===== config.mk =====
export PLATFORM = ihp-sg13g2
export DESIGN_NAME = cdb_writeback_arbiter_flat
export DESIGN_NICKNAME = d
export VERILOG_FILES = /design/src/rtl/cdb_writeback_arbiter_if.sv /design/src/rtl/cdb_writeback_arbiter.sv /design/src/flat_wrapper.sv
export SDC_FILE = /design/constraint.sdc
export NUM_CORES = 1
export LEC_CHECK = 0
export BUFFER_PORTS_ARGS = -buffer_cell sg13g2_buf_2
export CAP_MARGIN = 15
export CORE_ASPECT_RATIO = 0.75
export CORE_UTILIZATION = 55
export CTS_BUF_LIST = sg13g2_buf_4
export CTS_CLUSTER_DIAMETER = 100
export DETAILED_ROUTE_END_ITERATION = 10
export PLACE_DENSITY = 0.88
export SLEW_MARGIN = 20
export SYNTH_ARGS = -nofsm -noshare
export SYNTH_HDL_FRONTEND = slang
export SYNTH_SLANG_ARGS = --single-unit

===== constraint.sdc =====
create_clock -name clk -period 1.5 [get_ports clk]
set_input_delay 0 -clock clk [delete_from_list [all_inputs] [get_ports clk]]
set_output_delay 0 -clock clk [all_outputs]
set_load 0.005 [all_outputs]

===== src/rtl/cdb_writeback_arbiter_if.sv =====
// Bundle between functional-unit result sources and the CDB writeback arbiter,
// plus the registered CDB beat consumed by the reorder buffer and issue queue.
interface cdb_writeback_arbiter_if #(
    parameter int NUM_SRC   = 3,
    parameter int ROB_IDX_W = 6,
    parameter int PREG_W    = 6,
    parameter int DATA_W    = 32
);
    localparam int SEL_W = $clog2(NUM_SRC);

    // Handshake: source i transfers when src_valid[i] & src_ready[i] at a rising
    // edge; while src_valid[i] is high and src_ready[i] low the source holds its
    // payload stable. The CDB side has no ready: wb_valid is a one-cycle beat.
    logic [NUM_SRC-1:0]           src_valid;
    logic [NUM_SRC-1:0]           src_ready;
    logic [NUM_SRC*ROB_IDX_W-1:0] src_rob_idx;
    logic [NUM_SRC*PREG_W-1:0]    src_phys_rd;
    logic [NUM_SRC*DATA_W-1:0]    src_value;

    logic                         wb_valid;
    logic [ROB_IDX_W-1:0]         wb_rob_idx;
    logic [DATA_W-1:0]            wb_value;
    logic [PREG_W-1:0]            fwd_rd;
    logic [DATA_W-1:0]            fwd_rd_val;
    logic [SEL_W-1:0]             grant_src;

    modport master (
        input  src_valid, src_rob_idx, src_phys_rd, src_value,
        output src_ready, wb_valid, wb_rob_idx, wb_value, fwd_rd, fwd_rd_val, grant_src
    );

    modport slave (
        output src_valid, src_rob_idx, src_phys_rd, src_value,
        input  src_ready, wb_valid, wb_rob_idx, wb_value, fwd_rd, fwd_rd_val, grant_src
    );
endinterface


===== src/rtl/cdb_writeback_arbiter.sv =====
// Round-robin writeback arbiter: one-entry buffer per functional unit, one
// registered CDB beat per cycle towards the reorder buffer and issue queue.
module cdb_writeback_arbiter #(
    parameter int NUM_SRC   = 3,
    parameter int ROB_IDX_W = 6,
    parameter int PREG_W    = 6,
    parameter int DATA_W    = 32
) (
    input  logic clk,
    input  logic reset_n,
    input  logic flush,
    cdb_writeback_arbiter_if.master bus
);
    localparam int SEL_W = $clog2(NUM_SRC);
    localparam logic [SEL_W:0]   NUM_SRC_E = (SEL_W+1)'(NUM_SRC);
    localparam logic [SEL_W-1:0] LAST_SRC  = SEL_W'(NUM_SRC - 1);

    logic [NUM_SRC-1:0]   hold_valid_q, hold_valid_d;
    logic [ROB_IDX_W-1:0] hold_rob_q [NUM_SRC];
    logic [ROB_IDX_W-1:0] hold_rob_d [NUM_SRC];
    logic [PREG_W-1:0]    hold_prd_q [NUM_SRC];
    logic [PREG_W-1:0]    hold_prd_d [NUM_SRC];
    logic [DATA_W-1:0]    hold_val_q [NUM_SRC];
    logic [DATA_W-1:0]    hold_val_d [NUM_SRC];
    logic [SEL_W-1:0]     rr_ptr_q, rr_ptr_d;

    logic                 wb_valid_q, wb_valid_d;
    logic [ROB_IDX_W-1:0] wb_rob_idx_q, wb_rob_idx_d;
    logic [DATA_W-1:0]    wb_value_q, wb_value_d;
    logic [PREG_W-1:0]    fwd_rd_q, fwd_rd_d;
    logic [DATA_W-1:0]    fwd_rd_val_q, fwd_rd_val_d;
    logic [SEL_W-1:0]     grant_src_q, grant_src_d;

    logic [NUM_SRC-1:0]   grant, src_ready, accept;
    logic                 win_found;
    logic [SEL_W-1:0]     win_idx, cand;
    logic [SEL_W:0]       cand_sum;

    // First occupied buffer at or after rr_ptr, wrapping modulo NUM_SRC.
    always_comb begin
        grant     = '0;
        win_found = 1'b0;
        win_idx   = '0;
        cand_sum  = '0;
        cand      = '0;
        for (int off = 0; off < NUM_SRC; off++) begin
            cand_sum = {1'b0, rr_ptr_q} + (SEL_W+1)'(off);
            if (cand_sum >= NUM_SRC_E) cand_sum = cand_sum - NUM_SRC_E;
            cand = cand_sum[SEL_W-1:0];
            if (!win_found && hold_valid_q[cand]) begin
                win_found = 1'b1;
                win_idx   = cand;
            end
        end
        if (win_found) grant[win_idx] = 1'b1;
    end

    always_comb begin
        hold_valid_d = hold_valid_q & ~grant;
        hold_rob_d   = hold_rob_q;
        hold_prd_d   = hold_prd_q;
        hold_val_d   = hold_val_q;
        rr_ptr_d     = rr_ptr_q;
        wb_valid_d   = 1'b0;
        wb_rob_idx_d = wb_rob_idx_q;
        wb_value_d   = wb_value_q;
        fwd_rd_d     = '1;
        fwd_rd_val_d = fwd_rd_val_q;
        grant_src_d  = grant_src_q;
        for (int i = 0; i < NUM_SRC; i++) begin
            src_ready[i] = !hold_valid_q[i] || grant[i];
            accept[i]    = bus.src_valid[i] && src_ready[i] && !flush;
            if (accept[i]) begin
                hold_valid_d[i] = 1'b1;
                hold_rob_d[i]   = bus.src_rob_idx[i*ROB_IDX_W +: ROB_IDX_W];
                hold_prd_d[i]   = bus.src_phys_rd[i*PREG_W +: PREG_W];
                hold_val_d[i]   = bus.src_value[i*DATA_W +: DATA_W];
            end
        end
        if (win_found && !flush) begin
            rr_ptr_d     = (win_idx == LAST_SRC) ? '0 : win_idx + SEL_W'(1);
            wb_valid_d   = 1'b1;
            wb_rob_idx_d = hold_rob_q[win_idx];
            wb_value_d   = hold_val_q[win_idx];
            fwd_rd_d     = hold_prd_q[win_idx];
            fwd_rd_val_d = hold_val_q[win_idx];
            grant_src_d  = win_idx;
        end
        // A flush drops every buffered result, including the one that would win now.
        if (flush) hold_valid_d = '0;
    end

    always_ff @(posedge clk or negedge reset_n) begin
        if (!reset_n) begin
            hold_valid_q <= '0;
            for (int i = 0; i < NUM_SRC; i++) begin
                hold_rob_q[i] <= '0;
                hold_prd_q[i] <= '0;
                hold_val_q[i] <= '0;
            end
            rr_ptr_q     <= '0;
            wb_valid_q   <= 1'b0;
            wb_rob_idx_q <= '0;
            wb_value_q   <= '0;
            fwd_rd_q     <= '1;
            fwd_rd_val_q <= '0;
            grant_src_q  <= '0;
        end else begin
            hold_valid_q <= hold_valid_d;
            hold_rob_q   <= hold_rob_d;
            hold_prd_q   <= hold_prd_d;
            hold_val_q   <= hold_val_d;
            rr_ptr_q     <= rr_ptr_d;
            wb_valid_q   <= wb_valid_d;
            wb_rob_idx_q <= wb_rob_idx_d;
            wb_value_q   <= wb_value_d;
            fwd_rd_q     <= fwd_rd_d;
            fwd_rd_val_q <= fwd_rd_val_d;
            grant_src_q  <= grant_src_d;
        end
    end

    assign bus.src_ready  = src_ready;
    assign bus.wb_valid   = wb_valid_q;
    assign bus.wb_rob_idx = wb_rob_idx_q;
    assign bus.wb_value   = wb_value_q;
    assign bus.fwd_rd     = fwd_rd_q;
    assign bus.fwd_rd_val = fwd_rd_val_q;
    assign bus.grant_src  = grant_src_q;

    a_one_grant: assert property (@(posedge clk) disable iff (!reset_n) $onehot0(grant));
    a_flush_quiet: assert property (@(posedge clk) disable iff (!reset_n) flush |=> !wb_valid_q);
endmodule


===== src/flat_wrapper.sv =====
// flat-port wrapper written by rule: the top's interface ports become plain ports
module cdb_writeback_arbiter_flat 
#(
    parameter int NUM_SRC   = 3,
    parameter int ROB_IDX_W = 6,
    parameter int PREG_W    = 6,
    parameter int DATA_W    = 32
)
  (clk, reset_n, flush, bus_src_valid, bus_src_rob_idx, bus_src_phys_rd, bus_src_value, bus_src_ready, bus_wb_valid, bus_wb_rob_idx, bus_wb_value, bus_fwd_rd, bus_fwd_rd_val, bus_grant_src);
  cdb_writeback_arbiter_if #(.NUM_SRC(NUM_SRC), .ROB_IDX_W(ROB_IDX_W), .PREG_W(PREG_W), .DATA_W(DATA_W)) bus_i ();
  input  logic clk;
  input  logic reset_n;
  input  logic flush;
  input wire logic [$bits(bus_i.src_valid)-1:0] bus_src_valid;
  input wire logic [$bits(bus_i.src_rob_idx)-1:0] bus_src_rob_idx;
  input wire logic [$bits(bus_i.src_phys_rd)-1:0] bus_src_phys_rd;
  input wire logic [$bits(bus_i.src_value)-1:0] bus_src_value;
  output wire logic [$bits(bus_i.src_ready)-1:0] bus_src_ready;
  output wire logic [$bits(bus_i.wb_valid)-1:0] bus_wb_valid;
  output wire logic [$bits(bus_i.wb_rob_idx)-1:0] bus_wb_rob_idx;
  output wire logic [$bits(bus_i.wb_value)-1:0] bus_wb_value;
  output wire logic [$bits(bus_i.fwd_rd)-1:0] bus_fwd_rd;
  output wire logic [$bits(bus_i.fwd_rd_val)-1:0] bus_fwd_rd_val;
  output wire logic [$bits(bus_i.grant_src)-1:0] bus_grant_src;
  assign bus_i.src_valid = bus_src_valid;
  assign bus_i.src_rob_idx = bus_src_rob_idx;
  assign bus_i.src_phys_rd = bus_src_phys_rd;
  assign bus_i.src_value = bus_src_value;
  assign bus_src_ready = bus_i.src_ready;
  assign bus_wb_valid = bus_i.wb_valid;
  assign bus_wb_rob_idx = bus_i.wb_rob_idx;
  assign bus_wb_value = bus_i.wb_value;
  assign bus_fwd_rd = bus_i.fwd_rd;
  assign bus_fwd_rd_val = bus_i.fwd_rd_val;
  assign bus_grant_src = bus_i.grant_src;
  cdb_writeback_arbiter #(.NUM_SRC(NUM_SRC), .ROB_IDX_W(ROB_IDX_W), .PREG_W(PREG_W), .DATA_W(DATA_W)) u_core (.clk(clk), .reset_n(reset_n), .flush(flush), .bus(bus_i));
endmodule

===== ihp-sg13g2_excerpts/config.mk =====
# Excerpt of ihp-sg13g2/config.mk
# The design's config.mk overrides what is set with ?=.
export DONT_USE_CELLS += \
sg13g2_lgcp_1 \
sg13g2_sighold \
sg13g2_slgcp_1 \
sg13g2_dfrbp_2
export IO_PLACER_V ?= Metal2
export IO_PLACER_H ?= Metal3
export MIN_ROUTING_LAYER    ?= Metal2
export MAX_ROUTING_LAYER    ?= Metal5

===== ihp-sg13g2_excerpts/tech.lef =====
# Excerpt of ihp-sg13g2/lef/sg13g2_tech.lef
LAYER Metal2
  TYPE ROUTING ;
  DIRECTION VERTICAL ;
  PITCH 0.48 ;
  WIDTH 0.20 ;
END Metal2
LAYER Metal3
  TYPE ROUTING ;
  DIRECTION HORIZONTAL ;
  PITCH 0.42 ;
  WIDTH 0.20 ;
END Metal3
LAYER Metal4
  TYPE ROUTING ;
  DIRECTION VERTICAL ;
  PITCH 0.48 ;
  WIDTH 0.20 ;
END Metal4
LAYER Metal5
  TYPE ROUTING ;
  DIRECTION HORIZONTAL ;
  PITCH 0.42 ;
  WIDTH 0.20 ;
END Metal5
# Excerpt of ihp-sg13g2/lef/sg13g2_stdcell.lef
SITE CoreSite
  CLASS CORE ;
  SIZE 0.48 BY 3.78 ;
END CoreSite

===== ihp-sg13g2_excerpts/setRC.tcl =====
# Excerpt of ihp-sg13g2/setRC.tcl
# kohm/um and pF/um, for estimates until the routed wires are extracted.
set_layer_rc -layer Metal2 -resistance 2.53519E-03 -capacitance 1.69121E-04
set_layer_rc -layer Metal3 -resistance 1.54329E-03 -capacitance 1.82832E-04
set_layer_rc -layer Metal4 -resistance 6.31424E-04 -capacitance 1.66454E-04
set_layer_rc -layer Metal5 -resistance 6.84051E-04 -capacitance 8.57431E-05
set_wire_rc -signal -resistance 2.07259E-03 -capacitance 1.73072E-04
set_wire_rc -clock -resistance 2.48603E-03 -capacitance 1.44812E-04

===== ihp-sg13g2_excerpts/cells.lib =====
/* An excerpt, not the whole library; the values are those that the flow read. It holds, for a
   selection of cell families, the type with the most total area after synthesis of run 1. It also
   covers part of the worst setup path after layout of run 1. Delay tables are given for some arcs
   of that path, cut to the rows and columns near its slews and loads. Where several tables fit an
   arc's edges, the slowest sets its delay; tables that set no delay on this path are left out.
   Everything else is left out. */
/* ihp-sg13g2/lib/sg13g2_stdcell_typ_1p20V_25C.lib */
library (sg13g2_stdcell_typ_1p20V_25C) {
  delay_model : table_lookup;
  capacitive_load_unit (1,pf);
  leakage_power_unit : "1pW";
  time_unit : "1ns";
  voltage_unit : "1V";
  nom_temperature : 25;
  nom_voltage : 1.2;
  operating_conditions (sg13g2_stdcell_typ_1p20V_25C) {
    process : 1;
    temperature : 25;
    voltage : 1.2;
  }
  lu_table_template (TIMING_DELAY_7x7ds1) {
    variable_1 : input_net_transition;
    variable_2 : total_output_net_capacitance;
  }
  cell (sg13g2_a21o_2) {
    area : 14.5152;
    pin (X) {
      direction : "output";
      function : "((A1*A2)+B1)";
      max_capacitance : 0.6;
      timing () {
        related_pin : "A2";
        timing_sense : positive_unate;
        timing_type : combinational;
        when : "!B1";
        cell_rise (TIMING_DELAY_7x7ds1) {
          index_1 ("0.0186, 0.0966, 0.174");
          index_2 ("0.001, 0.0468");
          values ( \
            "0.0900747, 0.167416", \
            "0.124156, 0.202096", \
            "0.149722, 0.229063" \
          );
        }
      }
    }
    pin (A1) {
      direction : "input";
      capacitance : 0.00289873;
    }
    pin (A2) {
      direction : "input";
      capacitance : 0.00289238;
    }
    pin (B1) {
      direction : "input";
      capacitance : 0.00274853;
    }
  }
  cell (sg13g2_buf_1) {
    area : 7.2576;
    pin (X) {
      direction : "output";
      function : "A";
      max_capacitance : 0.3;
      timing () {
        related_pin : "A";
        timing_sense : positive_unate;
        timing_type : combinational;
        cell_rise (TIMING_DELAY_7x7ds1) {
          index_1 ("0.0186, 0.0966");
          index_2 ("0.0234, 0.039, 0.0648");
          values ( \
            "0.115315, 0.158891, 0.230819", \
            "0.149228, 0.192875, 0.26469" \
          );
        }
      }
    }
    pin (A) {
      direction : "input";
      capacitance : 0.00226339;
    }
  }
  cell (sg13g2_dfrbpq_1) {
    area : 48.9888;
    cell_leakage_power : 510.516;
    pin (Q) {
      direction : "output";
      function : "IQ";
      max_capacitance : 0.3;
      timing () {
        related_pin : "CLK";
        timing_sense : non_unate;
        timing_type : rising_edge;
        cell_rise (TIMING_DELAY_7x7ds1) {
          index_1 ("0.0186, 0.0966");
          index_2 ("0.001, 0.0234");
          values ( \
            "0.156312, 0.221556", \
            "0.193883, 0.259702" \
          );
        }
      }
    }
    pin (CLK) {
      direction : "input";
      capacitance : 0.00276968;
    }
    pin (D) {
      direction : "input";
      capacitance : 0.00141962;
    }
    pin (RESET_B) {
      direction : "input";
      capacitance : 0.00508666;
    }
    ff (IQ,IQN) {
      clear : "RESET_B'";
      clocked_on : "CLK";
      next_state : "D";
    }
  }
  cell (sg13g2_mux2_1) {
    area : 18.144;
    cell_leakage_power : 246.339;
    pin (X) {
      direction : "output";
      function : "(!S*A0)+(S*A1)";
      max_capacitance : 0.3;
      timing () {
        related_pin : "S";
        timing_sense : negative_unate;
        timing_type : combinational;
        when : "(A0 * !A1)";
        cell_fall (TIMING_DELAY_7x7ds1) {
          index_1 ("0.174, 0.3294, 0.6408");
          index_2 ("0.001, 0.0234");
          values ( \
            "0.193266, 0.259153", \
            "0.223782, 0.289763", \
            "0.268417, 0.334422" \
          );
        }
      }
    }
    pin (A0) {
      direction : "input";
      capacitance : 0.00278055;
    }
    pin (A1) {
      direction : "input";
      capacitance : 0.00288461;
    }
    pin (S) {
      direction : "input";
      capacitance : 0.00505031;
    }
  }
  cell (sg13g2_nand2_1) {
    area : 7.2576;
    cell_leakage_power : 81.2456;
    pin (Y) {
      direction : "output";
      function : "!(A*B)";
      max_capacitance : 0.3;
    }
    pin (A) {
      direction : "input";
      capacitance : 0.00288593;
    }
    pin (B) {
      direction : "input";
      capacitance : 0.00297812;
    }
  }
  cell (sg13g2_nand3_1) {
    area : 9.072;
    pin (Y) {
      direction : "output";
      function : "!(A*B*C)";
      max_capacitance : 0.3;
      timing () {
        related_pin : "C";
        timing_sense : negative_unate;
        timing_type : combinational;
        cell_rise (TIMING_DELAY_7x7ds1) {
          index_1 ("0.0966, 0.174, 0.3294");
          index_2 ("0.001, 0.0234, 0.039");
          values ( \
            "0.0617536, 0.139592, 0.184045", \
            "0.0792797, 0.175198, 0.224006", \
            "0.102656, 0.231595, 0.291776" \
          );
        }
        cell_fall (TIMING_DELAY_7x7ds1) {
          index_1 ("0.0186, 0.0966");
          index_2 ("0.001, 0.0234");
          values ( \
            "0.0571511, 0.192513", \
            "0.0828929, 0.223763" \
          );
        }
      }
    }
    pin (A) {
      direction : "input";
      capacitance : 0.00287977;
    }
    pin (B) {
      direction : "input";
      capacitance : 0.00300949;
    }
    pin (C) {
      direction : "input";
      capacitance : 0.00297917;
    }
  }
}

# Word level (Yosys, flattened, before mapping)
# Cells that the tools add are included.
word_totals:
  output_inout_bits: 82
  regBits: 184
  elab_cells: 88
  in_bits: 138
classes:
  magnitude_cmp: 9
  eq_ne: 1
  mux: 34
  n_addsub: 6
  n_bitwise: 3
  n_reduce_logical: 19
op_table:
  columns: ["operator", "n"]
  rows:
  - ["binary-select mux 32 bit (select 2 bit)", 1]
  - ["two-way mux 32 bit", 2]
  - ["two-way mux 6 bit", 5]
  - ["binary-select mux 6 bit (select 2 bit)", 2]
  - ["two-way mux 2 bit", 7]
  - ["less-than comparator 2 x 3 -> 1 bit (second input constant)", 4]
  - ["two-way mux 1 bit", 11]
  - ["logical AND 1 bit", 10]
  - ["binary-select mux 1 bit (select 2 bit)", 3]
  - ["greater-or-equal comparator 3 x 2 -> 1 bit (second input constant)", 2]
  - ["logical NOT 1 bit", 6]
  - ["two-way mux 3 bit", 2]
  - ["subtractor 2 bit (second input constant)", 3]
  - ["adder 2 x 1 -> 3 bit (second input constant)", 1]
  - ["adder 2 x 2 -> 3 bit (second input constant)", 1]
  - ["AND 3 bit", 1]
  - ["greater-or-equal comparator 3 bit (second input constant)", 1]
  - ["logical OR 1 bit", 3]
  - ["NOT 2 -> 3 bit", 1]
  - ["NOT 3 bit", 1]
  - ["adder 2 x 1 -> 2 bit (second input constant)", 1]
  - ["demux 1 bit (select 2 bit)", 1]
  - ["== test 2 bit (second input constant)", 1]
  - ["greater-or-equal comparator 2 x 1 -> 1 bit (second input constant)", 1]
  - ["greater-or-equal comparator 2 bit (second input constant)", 1]

# Depth between registers and ports, before layout
# Gate-level depths: netlist of run 1.
depth:
  depth_word: 21
  depth_mapped: 8
  ltp_nobuf: 5

# Least setup slack after synthesis of run 1
# Ideal clock, no wire load.
synth_path:
  path_kind: "register -> register"
  from: "reg, netlist name u_core.bus.grant_src[0]"
  to: "reg u_core.hold_prd_q[0] in the netlist's numbering"
  t_arrival_ps: 1075
  synth_period_minus_slack_ps: 1193
  path_slack_ps: 307
  n_path_buf: 3
  required_time_ps: 1382
  setup_time_ps: 118
  path_stages_with_launch: 9
  path_cell_list: "dfrbpq_1 -> buf_16 -> nand2b_2 -> a21o_2 -> nand3_1 -> nand3_1 -> buf_8 -> buf_16 -> mux2_1"
synth_lines:
  columns: ["item", "line", "text"]
  rows:
  - ["end signal, assigned", "cdb_writeback_arbiter.sv:111", "hold_prd_q <= hold_prd_d;"]
  - ["end, declared", "cdb_writeback_arbiter.sv:21", "logic [PREG_W-1:0] hold_prd_q [NUM_SRC];"]

# Cells and area after synthesis of run 1, for the excerpt's cell types
synth_cells_by_type:
  columns: ["cell_type", "n", "total_area_um2"]
  rows:
  - ["dfrbpq_1", 183, 8965.0]
  - ["mux2_1", 166, 3011.9]
  - ["nand2_1", 85, 616.9]
  - ["buf_1", 46, 333.8]
  - ["nand3_1", 8, 72.6]
  - ["a21o_2", 1, 14.5]
  - ["other types (20)", 125, 1616.9]
  - ["all cells", 614, 14631.6]

# Slew, load and delay along the final worst setup path of run 1
# With extracted wires. A load is pins plus wire; the timer also models wire resistance, so a delay can differ from the table's value at that load.
layout_path_start:
  path_kind: "register -> register"
  launch_clk_at_ns: 0.3768
layout_path_arcs:
  columns: ["cell_type", "pins", "edges", "wire_delay_in_ns", "input_slew_ns", "fanout", "load_pF", "cell_delay_ns", "t_out_ns"]
  rows:
  - ["dfrbpq_1", "CLK -> Q", "rise -> rise", 0.0000, 0.0434, 4, 0.0159, 0.2118, 0.5886]
  - ["nand2b_2", "A_N -> Y", "rise -> rise", 0.0001, 0.0728, 4, 0.0174, 0.1198, 0.7085]
  - ["a21o_2", "A2 -> X", "rise -> rise", 0.0002, 0.0589, 3, 0.0161, 0.1332, 0.8418]
  - ["nand3_1", "C -> Y", "rise -> fall", 0.0001, 0.0512, 3, 0.0119, 0.1346, 0.9766]
  - ["nand3_1", "C -> Y", "fall -> rise", 0.0001, 0.1321, 2, 0.0097, 0.1032, 1.0799]
  - ["buf_4", "A -> X", "rise -> rise", 0.0001, 0.0760, 8, 0.0605, 0.1500, 1.2299]
  - ["buf_1", "A -> X", "rise -> rise", 0.0016, 0.0759, 7, 0.0556, 0.2295, 1.4610]
  - ["mux2_1", "S -> X", "rise -> fall", 0.0014, 0.2309, 1, 0.0069, 0.2218, 1.6841]
layout_capture:
  t_arrival_ns: 1.6842
  required_time_ns: 1.7631
  path_slack_ns: 0.0789

==> flow_summary.yaml, run 1 <==
final_layout:
  final_nets: 1176
  drive_above_1_share_pct: 29.6
  finalCoreUtilization_pct: 74.1
  area_growth_syn_to_layout_pct: 32.9
  antenna_cells: 0
  nFillCells: 1004
drt:
  vias_per_cell: 5.94
  vias: 6207
  wl_metal2_mm: 18.9
  drtIter0Drc: 325
  ant_nets: 0
  drt-pass1-iter-count: 4
  routed-wl-metal4_mm: 1.06
  wirelength_mm: 34.2
  top_layer_used: "Metal4"
  routed-wl-metal3_mm: 14.3
  drcViolationCount: 0
  wire_per_inst_um: 32.8
placed_design:
  numPortBuffers: 219
  hpwl_mm: 22.9
  gp_congestion: 0.590
  dp_slack_ns: 0.106
synthesis:
  synth_top_area_share_pct: 61.3
  synth_warnings: 1
  ys_top_cells_by_count: "dfrbpq_1, mux2_1, nand2_1"
  synthDistinctLibCells: 26
  synth_most_common_cell: "dfrbpq_1"
  yosysSeqAreaShare_pct: 61.3
  synth_ff_type: "dfrbpq_1"
  netlist_top_cells_area: "dfrbpq_1, mux2_1, nand2_1"
  synthesis.area_um2: 14600
  ys_ff_latch: 183
  synth_fp_nets: 752
  netlist_instances: 614
  syn_area_per_cell_um2: 23.8
  synth_area_leader_cell: "dfrbpq_1"
clock_network:
  cts-root-buf: "buf_4"
  htree_levels: 5
  cts_made_buffers: 49
  cts.clk_slew.worst_paths_ns: 0.04
  insertion_delay_ns: 0.39
  post-cts-setup-buffer-count: 0
  cts_tree: "done"
  cts.path.max_buffers: 3
  numClockSinks: 183
floorplanning:
  core_um2: 26200
  die_y_um: 176
  die_x_um: 223
  start_util_pct: 55.7
  dieArea_um2: 39400
  taps: 0
  num_rows: 37
  io_pins: 220
global_routing:
  grt_max_degree: 17
  antenna_found_initial: 0
  grtUsageTotal_pct: 11.4
  gr-total-overflow: 0
  grt_pass1_wl_mm: 50.6
  grt_pass1_vias: 6528
timing:
  skew_ns: 0.0125
  setup_ws_ns: 0.0789
  period_share_pct: 94.7
  worst_pin_slew_ns: 0.240
  rsz0062_at_grt: "false"
  setup_violations: 0
  min_period_ns: 1.42
  hold_viol: 0
  slew_headroom_pct: 90.4
  drv_fanout: 1
  fmax_mhz: 704
  finalMaxSlewViolations: 0
  tns_ns: 0
setup_path:
  r2r_cells: 7
  start_kind: "register"
  crit_slowest_cell: "buf_1"
  path_cells: "nand2b_2 -> a21o_2 -> nand3_1 -> nand3_1 -> buf_4 -> buf_1 -> mux2_1"
  reg2reg_from: "u_core.bus.grant_src[0]$_DFFE_PN0P_"
  worstPathMaxFanout: 8
  critPathCaptureType: "register"
  r2r_slack_ns: 0.08
  crit_required_ns: 1.76
  timing.rr.end: "u_core.hold_prd_q[4]$_DFFE_PN0P_"
  crit_top_cell: "nand3_1"
  max_stage_delay_ns: 0.23
  crit_arrival_ns: 1.68
  crit_type: "reg -> reg"
worst_hold_path:
  whs_path_depth: 4
  hp-class: "in -> reg"
  min-delay-start: "bus_src_valid[2]"
  holdPathEnd: "u_core.hold_val_q[9]$_DFFE_PN0P_"
power_and_ir_drop:
  power_w: 0.0127
  ir_worst_vdd_uv: 8060
  p_per_area_nw_per_um2: 652
  p_leak_nw: 612
status:
  violations: "max-fanout violations"
  outcome: "finished with violations"
job:
  maxCapViolations: 0
==> per-stage QoR <==
stage | cell area (um2) | cells | hold slack, ns
final | 19400 | 1045 | 0.0545
after floorplan | 14600 | 614 | 0.0970
after CTS | 19400 | 1045 | 0.0451
after global placement | 16400 | 850 | 0.186
after detailed placement | 16400 | 850 | 0.190
after global routing | 19400 | 1045 | 0.0244
==> cell families after synthesis <==
| family | Yosys count | synth area share, % |
|---|---|---|
| DFF | 183 | 61.3 |
| muxes | 171 | 21.3 |
| and+or+nand+nor | 109 | 5.82 |
| buffers and inverters | 88 | 7.04 |
| AOI/OAI and AO/OA | 63 | 4.60 |
==> how the worst max path moves through the flow <==
stage,startpoint,end,cells past startpoint,slack [ns]
after floorplan,u_core.bus.grant_src[0]$_DFFE_PN0P_,u_core.hold_prd_q[0]$_DFFE_PN0P_,8,0.31
after detailed placement,u_core.bus.grant_src[0]$_DFFE_PN0P_,u_core.hold_val_q[35]$_DFFE_PN0P_,8,0.11
after global placement,u_core.rr_ptr_q[0]$_DFFE_PN0P_,u_core.hold_rob_q[8]$_DFFE_PN0P_,7,0.17
final,u_core.bus.grant_src[0]$_DFFE_PN0P_,u_core.hold_prd_q[4]$_DFFE_PN0P_,7,0.08
after global routing,u_core.rr_ptr_q[0]$_DFFE_PN0P_,u_core.hold_val_q[33]$_DFFE_PN0P_,7,0.002
after CTS,u_core.bus.grant_src[0]$_DFFE_PN0P_,u_core.hold_rob_q[10]$_DFFE_PN0P_,8,0.09
==> cell type report <==
class / count / area, um2 / share of cell area [%]
inverters: 13 / 72.6 / 0.373
clock inverters: 9 / 49.0 / 0.252
clock buffers: 49 / 711 / 3.66
flip-flops and latches: 183 / 8960 / 46.1
repair buffers: 448 / 5010 / 25.8
multi-input cells: 343 / 4640 / 23.8
==> registers in the layout, indices dropped and copies added (netlist names), 2 cells and up <==
name,count
u_core.hold_rob_q,18
u_core.bus.wb_value,32
u_core.bus.grant_src,2
u_core.bus.fwd_rd,6
u_core.hold_prd_q,18
u_core.bus.wb_rob_idx,6
u_core.hold_val_q,96
u_core.hold_valid_q,3
==> repair_timing <==
item	4_1_cts	5_1_grt
resized for setup	0	0
hold endpoints to repair	140	0
hold buffers	137	0
==> where the power goes <==
group          internal [W]  total [W]  switching (W)
combinational       0.00127    0.00207       0.000802
sequential          0.00778    0.00823       0.000444
clock               0.00121    0.00238        0.00117
total                0.0103     0.0127        0.00241
==> layout by cell type, fill, tap and decap left out, drive strengths merged <==
cell         netlist  final
nand3              8      8
nand2b             9      9
nor3               2      2
a221oi             1      1
a21oi              7      7
buf               75    360
inv               13     22
mux2             171    171
dlygate4sd3        0    137
or2                1      1
nand2             85     85
o21ai             10     10
a22oi             40     40
and3               1      1
dfrbpq           183    183
nor2b              2      2
a21o               5      5
nor2               1      1
==> critical path: cells and delay by family (launching register included) <==
kind / cells / cell delay, ns
DFF: 1 / 0.21
and+or+nand+nor: 3 / 0.35
buffers and inverters: 2 / 0.38
AOI/OAI and AO/OA: 1 / 0.13
muxes: 1 / 0.22
==> metal layers <==
layer   vias to the layer above  GRT usage, %
Metal5                        -             0
Metal4                        0         0.295
Metal3                      151          16.8
Metal2                     2946          30.0
Metal1                     3110             -
No activity file was read; power rests on OpenSTA's default activity.
==> inputs of run 2 (changes only) <==
Settings changed: CORE_UTILIZATION 55 to 40, CTS_BUF_LIST sg13g2_buf_4 to sg13g2_buf_8, PLACE_DENSITY 0.88 to 0.68.
==> flow_summary.yaml, run 2 (same netlist as run 1, synthesis figures left out) <==
power_and_ir_drop:
  ir_worst_vdd_uv: 7090
  p_leak_nw: 1180
  p_per_area_nw_per_um2: 703
timing:
  worst_pin_slew_ns: 0.254
  tns_ns: 0
  min_period_ns: 1.39
  finalMaxSlewViolations: 0
  slew_headroom_pct: 89.9
  rsz0062_at_grt: "false"
  setup_violations: 0
  holdWs_ns: 0.149
  drv_fanout: 1
  fmax_mhz: 720
  hold_viol: 0
  period_share_pct: 92.5
  skew_ns: 0.00687
final_layout:
  mostFrequentLayoutCells: "buf_2, dfrbpq_1, mux2_1"
  top_register: "u_core.hold_val_q"
  layout_commonest_cell: "buf_2"
  antenna_cells: 0
  finalCoreUtilization_pct: 56.0
  stdcell_count: 1055
  drive_above_1_share_pct: 29.5
  largest_reg_flops: 96
  final_nets: 1186
  area_growth_syn_to_layout_pct: 37.0
drt:
  wirelength_mm: 33.2
  drtIter0Drc: 227
  vias: 5915
  routed-wl-metal4_um: 369
  wire_per_inst_um: 31.5
  vias_per_cell: 5.61
  ant_nets: 0
  drcViolationCount: 0
  top_layer_used: "Metal5"
  wl_metal2_mm: 17.3
  routed-wl-metal3_mm: 15.5
  drt-pass1-iter-count: 4
setup_path:
  critPathCaptureType: "register"
  start_kind: "register"
  max_stage_delay_ns: 0.21
  worstPathMaxFanout: 8
  crit_required_ns: 1.68
  crit_arrival_ns: 1.56
  crit_type: "reg -> reg"
  crit_slowest_cell: "dfrbpq_1"
  path_cells: "nand2b_2 -> a221oi_1 -> buf_2 -> buf_2 -> mux2_1 -> nand2_1 -> nand2_1"
global_routing:
  grtUsageTotal_pct: 8.54
  gr-total-overflow: 0
  antenna_found_initial: 0
  grt_pass1_vias: 6732
  grt_pass1_wl_mm: 49.8
  grt_max_degree: 17
placed_design:
  gp_congestion: 0.589
  numPlacedInstances: 858
  numPortBuffers: 219
  hpwl_mm: 23.6
floorplanning:
  dieArea_um2: 51300
  die_y_um: 201
  io_pins: 220
  die_x_um: 256
  taps: 0
  core_um2: 35800
  start_util_pct: 40.9
  num_rows: 43
clock_network:
  post-cts-setup-buffer-count: 0
  cts_tree: "done"
  cts_made_buffers: 49
  numClockSinks: 183
  insertion_delay_ns: 0.30
  htree_levels: 5
  cts-root-buf: "buf_8"
  cts.path.max_buffers: 3
  cts.clk_slew.worst_paths_ns: 0.03
worst_hold_path:
  hp-class: "in -> reg"
status:
  outcome: "finished with violations"
  violations: "max-fanout violations"
job:
  maxCapViolations: 0
## run 2: cell types whose count changed in the layout (fill, tap and decap cells not counted)
cell / delta
buf_1: +6
buf_2: -2
buf_4: -49
buf_8: +53
dlygate4sd3_1: +2
## run 2: per-stage QoR
stage / cell area, um2 / power, W / setup WS, ns
6_report: 20000 / 0.0141 / 0.112
5_1_grt: 20000 / 0.0146 / 0.0327
4_1_cts: 20000 / 0.0141 / 0.112
3_5_place_dp: 16600 / 0.0101 / 0.121
3_3_place_gp: 16600 / 0.0101 / 0.179
2_1_floorplan: 14600 / 0.00926 / 0.307
## run 2: worst paths after layout
check | to | start | slack (ns) | depth (start not counted)
max | u_core.bus.wb_rob_idx[0]$_DFFE_PN0P_ | u_core.bus.grant_src[0]$_DFFE_PN0P_ | 0.11 | 7
min | u_core.hold_val_q[90]$_DFFE_PN0P_ | bus_src_valid[0] | 0.15 | 4
max reg2reg | u_core.bus.wb_rob_idx[0]$_DFFE_PN0P_ | u_core.bus.grant_src[0]$_DFFE_PN0P_ | 0.11 | 7
min reg2reg | u_core.bus.fwd_rd[3]$_DFF_PN1_ | u_core.hold_prd_q[3]$_DFFE_PN0P_ | 0.28 | 1
max in group asynchronous | u_core.hold_val_q[22]$_DFFE_PN0P_ | reset_n | 0.62 | 4
min in group asynchronous | u_core.hold_val_q[40]$_DFFE_PN0P_ | reset_n | 0.34 | 2
## run 2: layer usage
metal	vias to the layer above	global-route usage [%]
Metal5	-	0
Metal4	4	0
Metal3	70	14.6
Metal2	2715	20.1
Metal1	3126	-
## run 2: critical path, delay by kind of cell, from the launching register on
kind	cells	cell delay, ns
AOI/OAI and AO/OA	1	0.21
buffers and inverters	2	0.39
DFF	1	0.21
muxes	1	0.19
and+or+nand+nor	3	0.26
## run 2: area by class of cell
cell class	instances	area [um2]
sequential	183	8960
inverter	13	72.6
clock inverter	9	49.0
clock buffer	49	1160
fill	1786	15800
multi-input combinational	343	4640
timing repair buffer	458	5160
## run 2: report_power, final
part | internal, W | switching [W]
Combinational | 0.00129 | 0.000771
Sequential | 0.00781 | 0.000417
Clock | 0.00241 | 0.00139
Total | 0.0115 | 0.00258
## run 2: repair_timing
item | CTS | global route
hold buffers | 139 | 0
gates resized for setup | 0 | 1
setup endpoints to repair | 0 | 1
hold endpoints to repair | 140 | 0
==> inputs of run 3 (changes only) <==
Clock period 1.5 ns to 1.7 ns, I/O delays scaled along.
==> flow_summary.yaml, run 3 (same netlist as run 1, synthesis figures left out) <==
floorplanning:
  io_pins: 220
  dieArea_um2: 51300
  die_y_um: 201
  num_rows: 43
  start_util_pct: 40.9
  core_um2: 35800
  die_x_um: 256
  taps: 0
drt:
  drt-pass1-iter-count: 4
  wire_per_inst_um: 31.7
  drcViolationCount: 0
  vias_per_cell: 5.67
  vias: 5907
  wirelength_mm: 33.0
  ant_nets: 0
  drtIter0Drc: 298
placed_design:
  hpwl_mm: 23.5
  numPlacedInstances: 846
  numPortBuffers: 219
  gp_congestion: 0.592
clock_network:
  htree_levels: 5
  cts-root-buf: "buf_8"
  cts_tree: "done"
  cts_made_buffers: 49
  insertion_delay_ns: 0.30
  cts.clk_slew.worst_paths_ns: 0.03
  cts.path.max_buffers: 3
  post-cts-setup-buffer-count: 0
  numClockSinks: 183
timing:
  hold_viol: 0
  slew_headroom_pct: 89.6
  drv_fanout: 1
  tns_ns: 0
  finalMaxSlewViolations: 0
  rsz0062_at_grt: "false"
  worst_pin_slew_ns: 0.262
  setup_violations: 0
  fmax_mhz: 666
  period_share_pct: 88.4
  skew_ns: 0.00568
  holdWs_ns: 0.0431
  min_period_ns: 1.50
setup_path:
  reg2reg_from: "u_core.bus.grant_src[0]$_DFFE_PN0P_"
  worstPathMaxFanout: 8
  path_buf_inv: 2
  start_kind: "register"
  r2r_slack_ns: 0.20
  crit_slowest_cell: "nand3_1"
  cp.depth: 7
  crit_start: "u_core.bus.grant_src[0]$_DFFE_PN0P_"
  r2r_cells: 7
  path_cells: "nand2b_2 -> a21o_2 -> nand3_1 -> nand3_1 -> buf_2 -> buf_2 -> mux2_2"
  critPathCaptureType: "register"
  crit_arrival_ns: 1.68
  crit_type: "reg -> reg"
  worstSetupEndpoint: "u_core.hold_val_q[3]$_DFFE_PN0P_"
  cp_top_family: "simple AND/OR/NAND/NOR gates"
  timing.rr.end: "u_core.hold_val_q[3]$_DFFE_PN0P_"
  crit_required_ns: 1.88
  max_stage_delay_ns: 0.23
final_layout:
  top_register: "u_core.hold_val_q"
  stdcell_count: 1041
  mostFrequentLayoutCells: "buf_2, dfrbpq_1, mux2_1"
  area_growth_syn_to_layout_pct: 35.9
  drive_above_1_share_pct: 29.9
  seq_area_um2: 8960
  layout_commonest_cell: "buf_2"
  antenna_cells: 0
  largest_reg_flops: 96
  nFillCells: 1813
  final_nets: 1172
  multiInputGateArea_um2: 4640
global_routing:
  antenna_found_initial: 0
  gr-total-overflow: 0
  metal3_usage_pct: 14.4
  grt_pass1_vias: 6584
  grt_max_degree: 17
  grtUsagemetal4_pct: 0.0432
  grt_busiest_layer: "Metal2"
  grtUsageTotal_pct: 8.43
  grt_pass1_wl_mm: 49.0
  grt_util_metal2_pct: 19.9
power_and_ir_drop:
  switching_share_pct: 18.3
  p_leak_nw: 1180
  clkPwrFrac_pct: 27.2
  seqPwrFrac_pct: 58.4
  p_per_area_nw_per_um2: 624
  p_sw_w: 0.00228
  p_int_w: 0.0101
  ir_worst_vdd_uv: 4490
  power_frac_comb_pct: 14.4
status:
  outcome: "finished with violations"
  violations: "max-fanout violations"
job:
  maxCapViolations: 0
worst_hold_path:
  hp-class: "in -> async"
[run 3: changes by cell type in the layout (fill, tap and decap cells not counted)]
cell           previous run  this run
buf_1                    68        56
buf_2                   240       244
buf_4                     4         2
buf_8                    56        54
dlygate4sd3_1           139       137
[run 3: power by group through the flow]
stage          Combinational, W  Sequential [W]  Clock [W]
4_1_cts                 0.00180         0.00725    0.00341
3_5_place_dp            0.00160         0.00729          0
5_1_grt                 0.00195         0.00732    0.00359
2_1_floorplan           0.00101         0.00716          0
3_3_place_gp            0.00158         0.00728          0
6_report                0.00179         0.00725    0.00338
[run 3: worst min path at each step]
| stage | startpoint | slack (ns) | cells past startpoint | endpoint |
|---|---|---|---|---|
| after floorplan | reset_n | 0.1 | 0 | u_core.bus.fwd_rd[0]$_DFF_PN1_ |
| after global placement | bus_src_valid[1] | 0.18 | 3 | u_core.hold_valid_q[1]$_DFF_PN0_ |
| after detailed placement | bus_src_phys_rd[9] | 0.19 | 2 | u_core.hold_prd_q[9]$_DFFE_PN0P_ |
| after CTS | reset_n | 0.03 | 2 | u_core.hold_val_q[72]$_DFFE_PN0P_ |
| after global routing | reset_n | 0.03 | 2 | u_core.hold_val_q[73]$_DFFE_PN0P_ |
| final | reset_n | 0.04 | 2 | u_core.hold_val_q[73]$_DFFE_PN0P_ |
[run 3: stage by stage]
stage | cell area, um2 | power, W | worst slack, ns | util [%]
6_report | 19900 | 0.0124 | 0.197 | 55.5
5_1_grt | 19900 | 0.0129 | 0.0836 | 55.5
4_1_cts | 19900 | 0.0125 | 0.180 | 55.5
3_5_place_dp | 16400 | 0.00888 | 0.184 | 45.9
3_3_place_gp | 16400 | 0.00885 | 0.232 | 45.9
2_1_floorplan | 14600 | 0.00817 | 0.507 | -
[run 3: cell type report]
| cell class | instances | share of cell area [%] |
|---|---|---|
| Clock inverter | 9 | 0.246 |
| Multi-Input combinational cell | 343 | 23.3 |
| Sequential cell | 183 | 45.1 |
| Clock buffer | 49 | 5.81 |
| Timing Repair Buffer | 444 | 25.2 |
| Inverter | 13 | 0.365 |
[run 3: metal layers]
metal / part of all wire [%] / vias to the layer above / wire [um]
Metal1: - / 3095 / -
Metal2: 52 / 2760 / 17100
Metal3: 47 / 52 / 15500
Metal4: 1.4 / 0 / 464
Metal5: 0 / - / 0
[run 3: repair_timing]
| action | in CTS | in global routing |
|---|---|---|
| setup endpoints to repair | 0 | 0 |
| gates resized for setup | 0 | 0 |
| endpoints found under the hold margin | 136 | 0 |
| hold buffers | 137 | 0 |
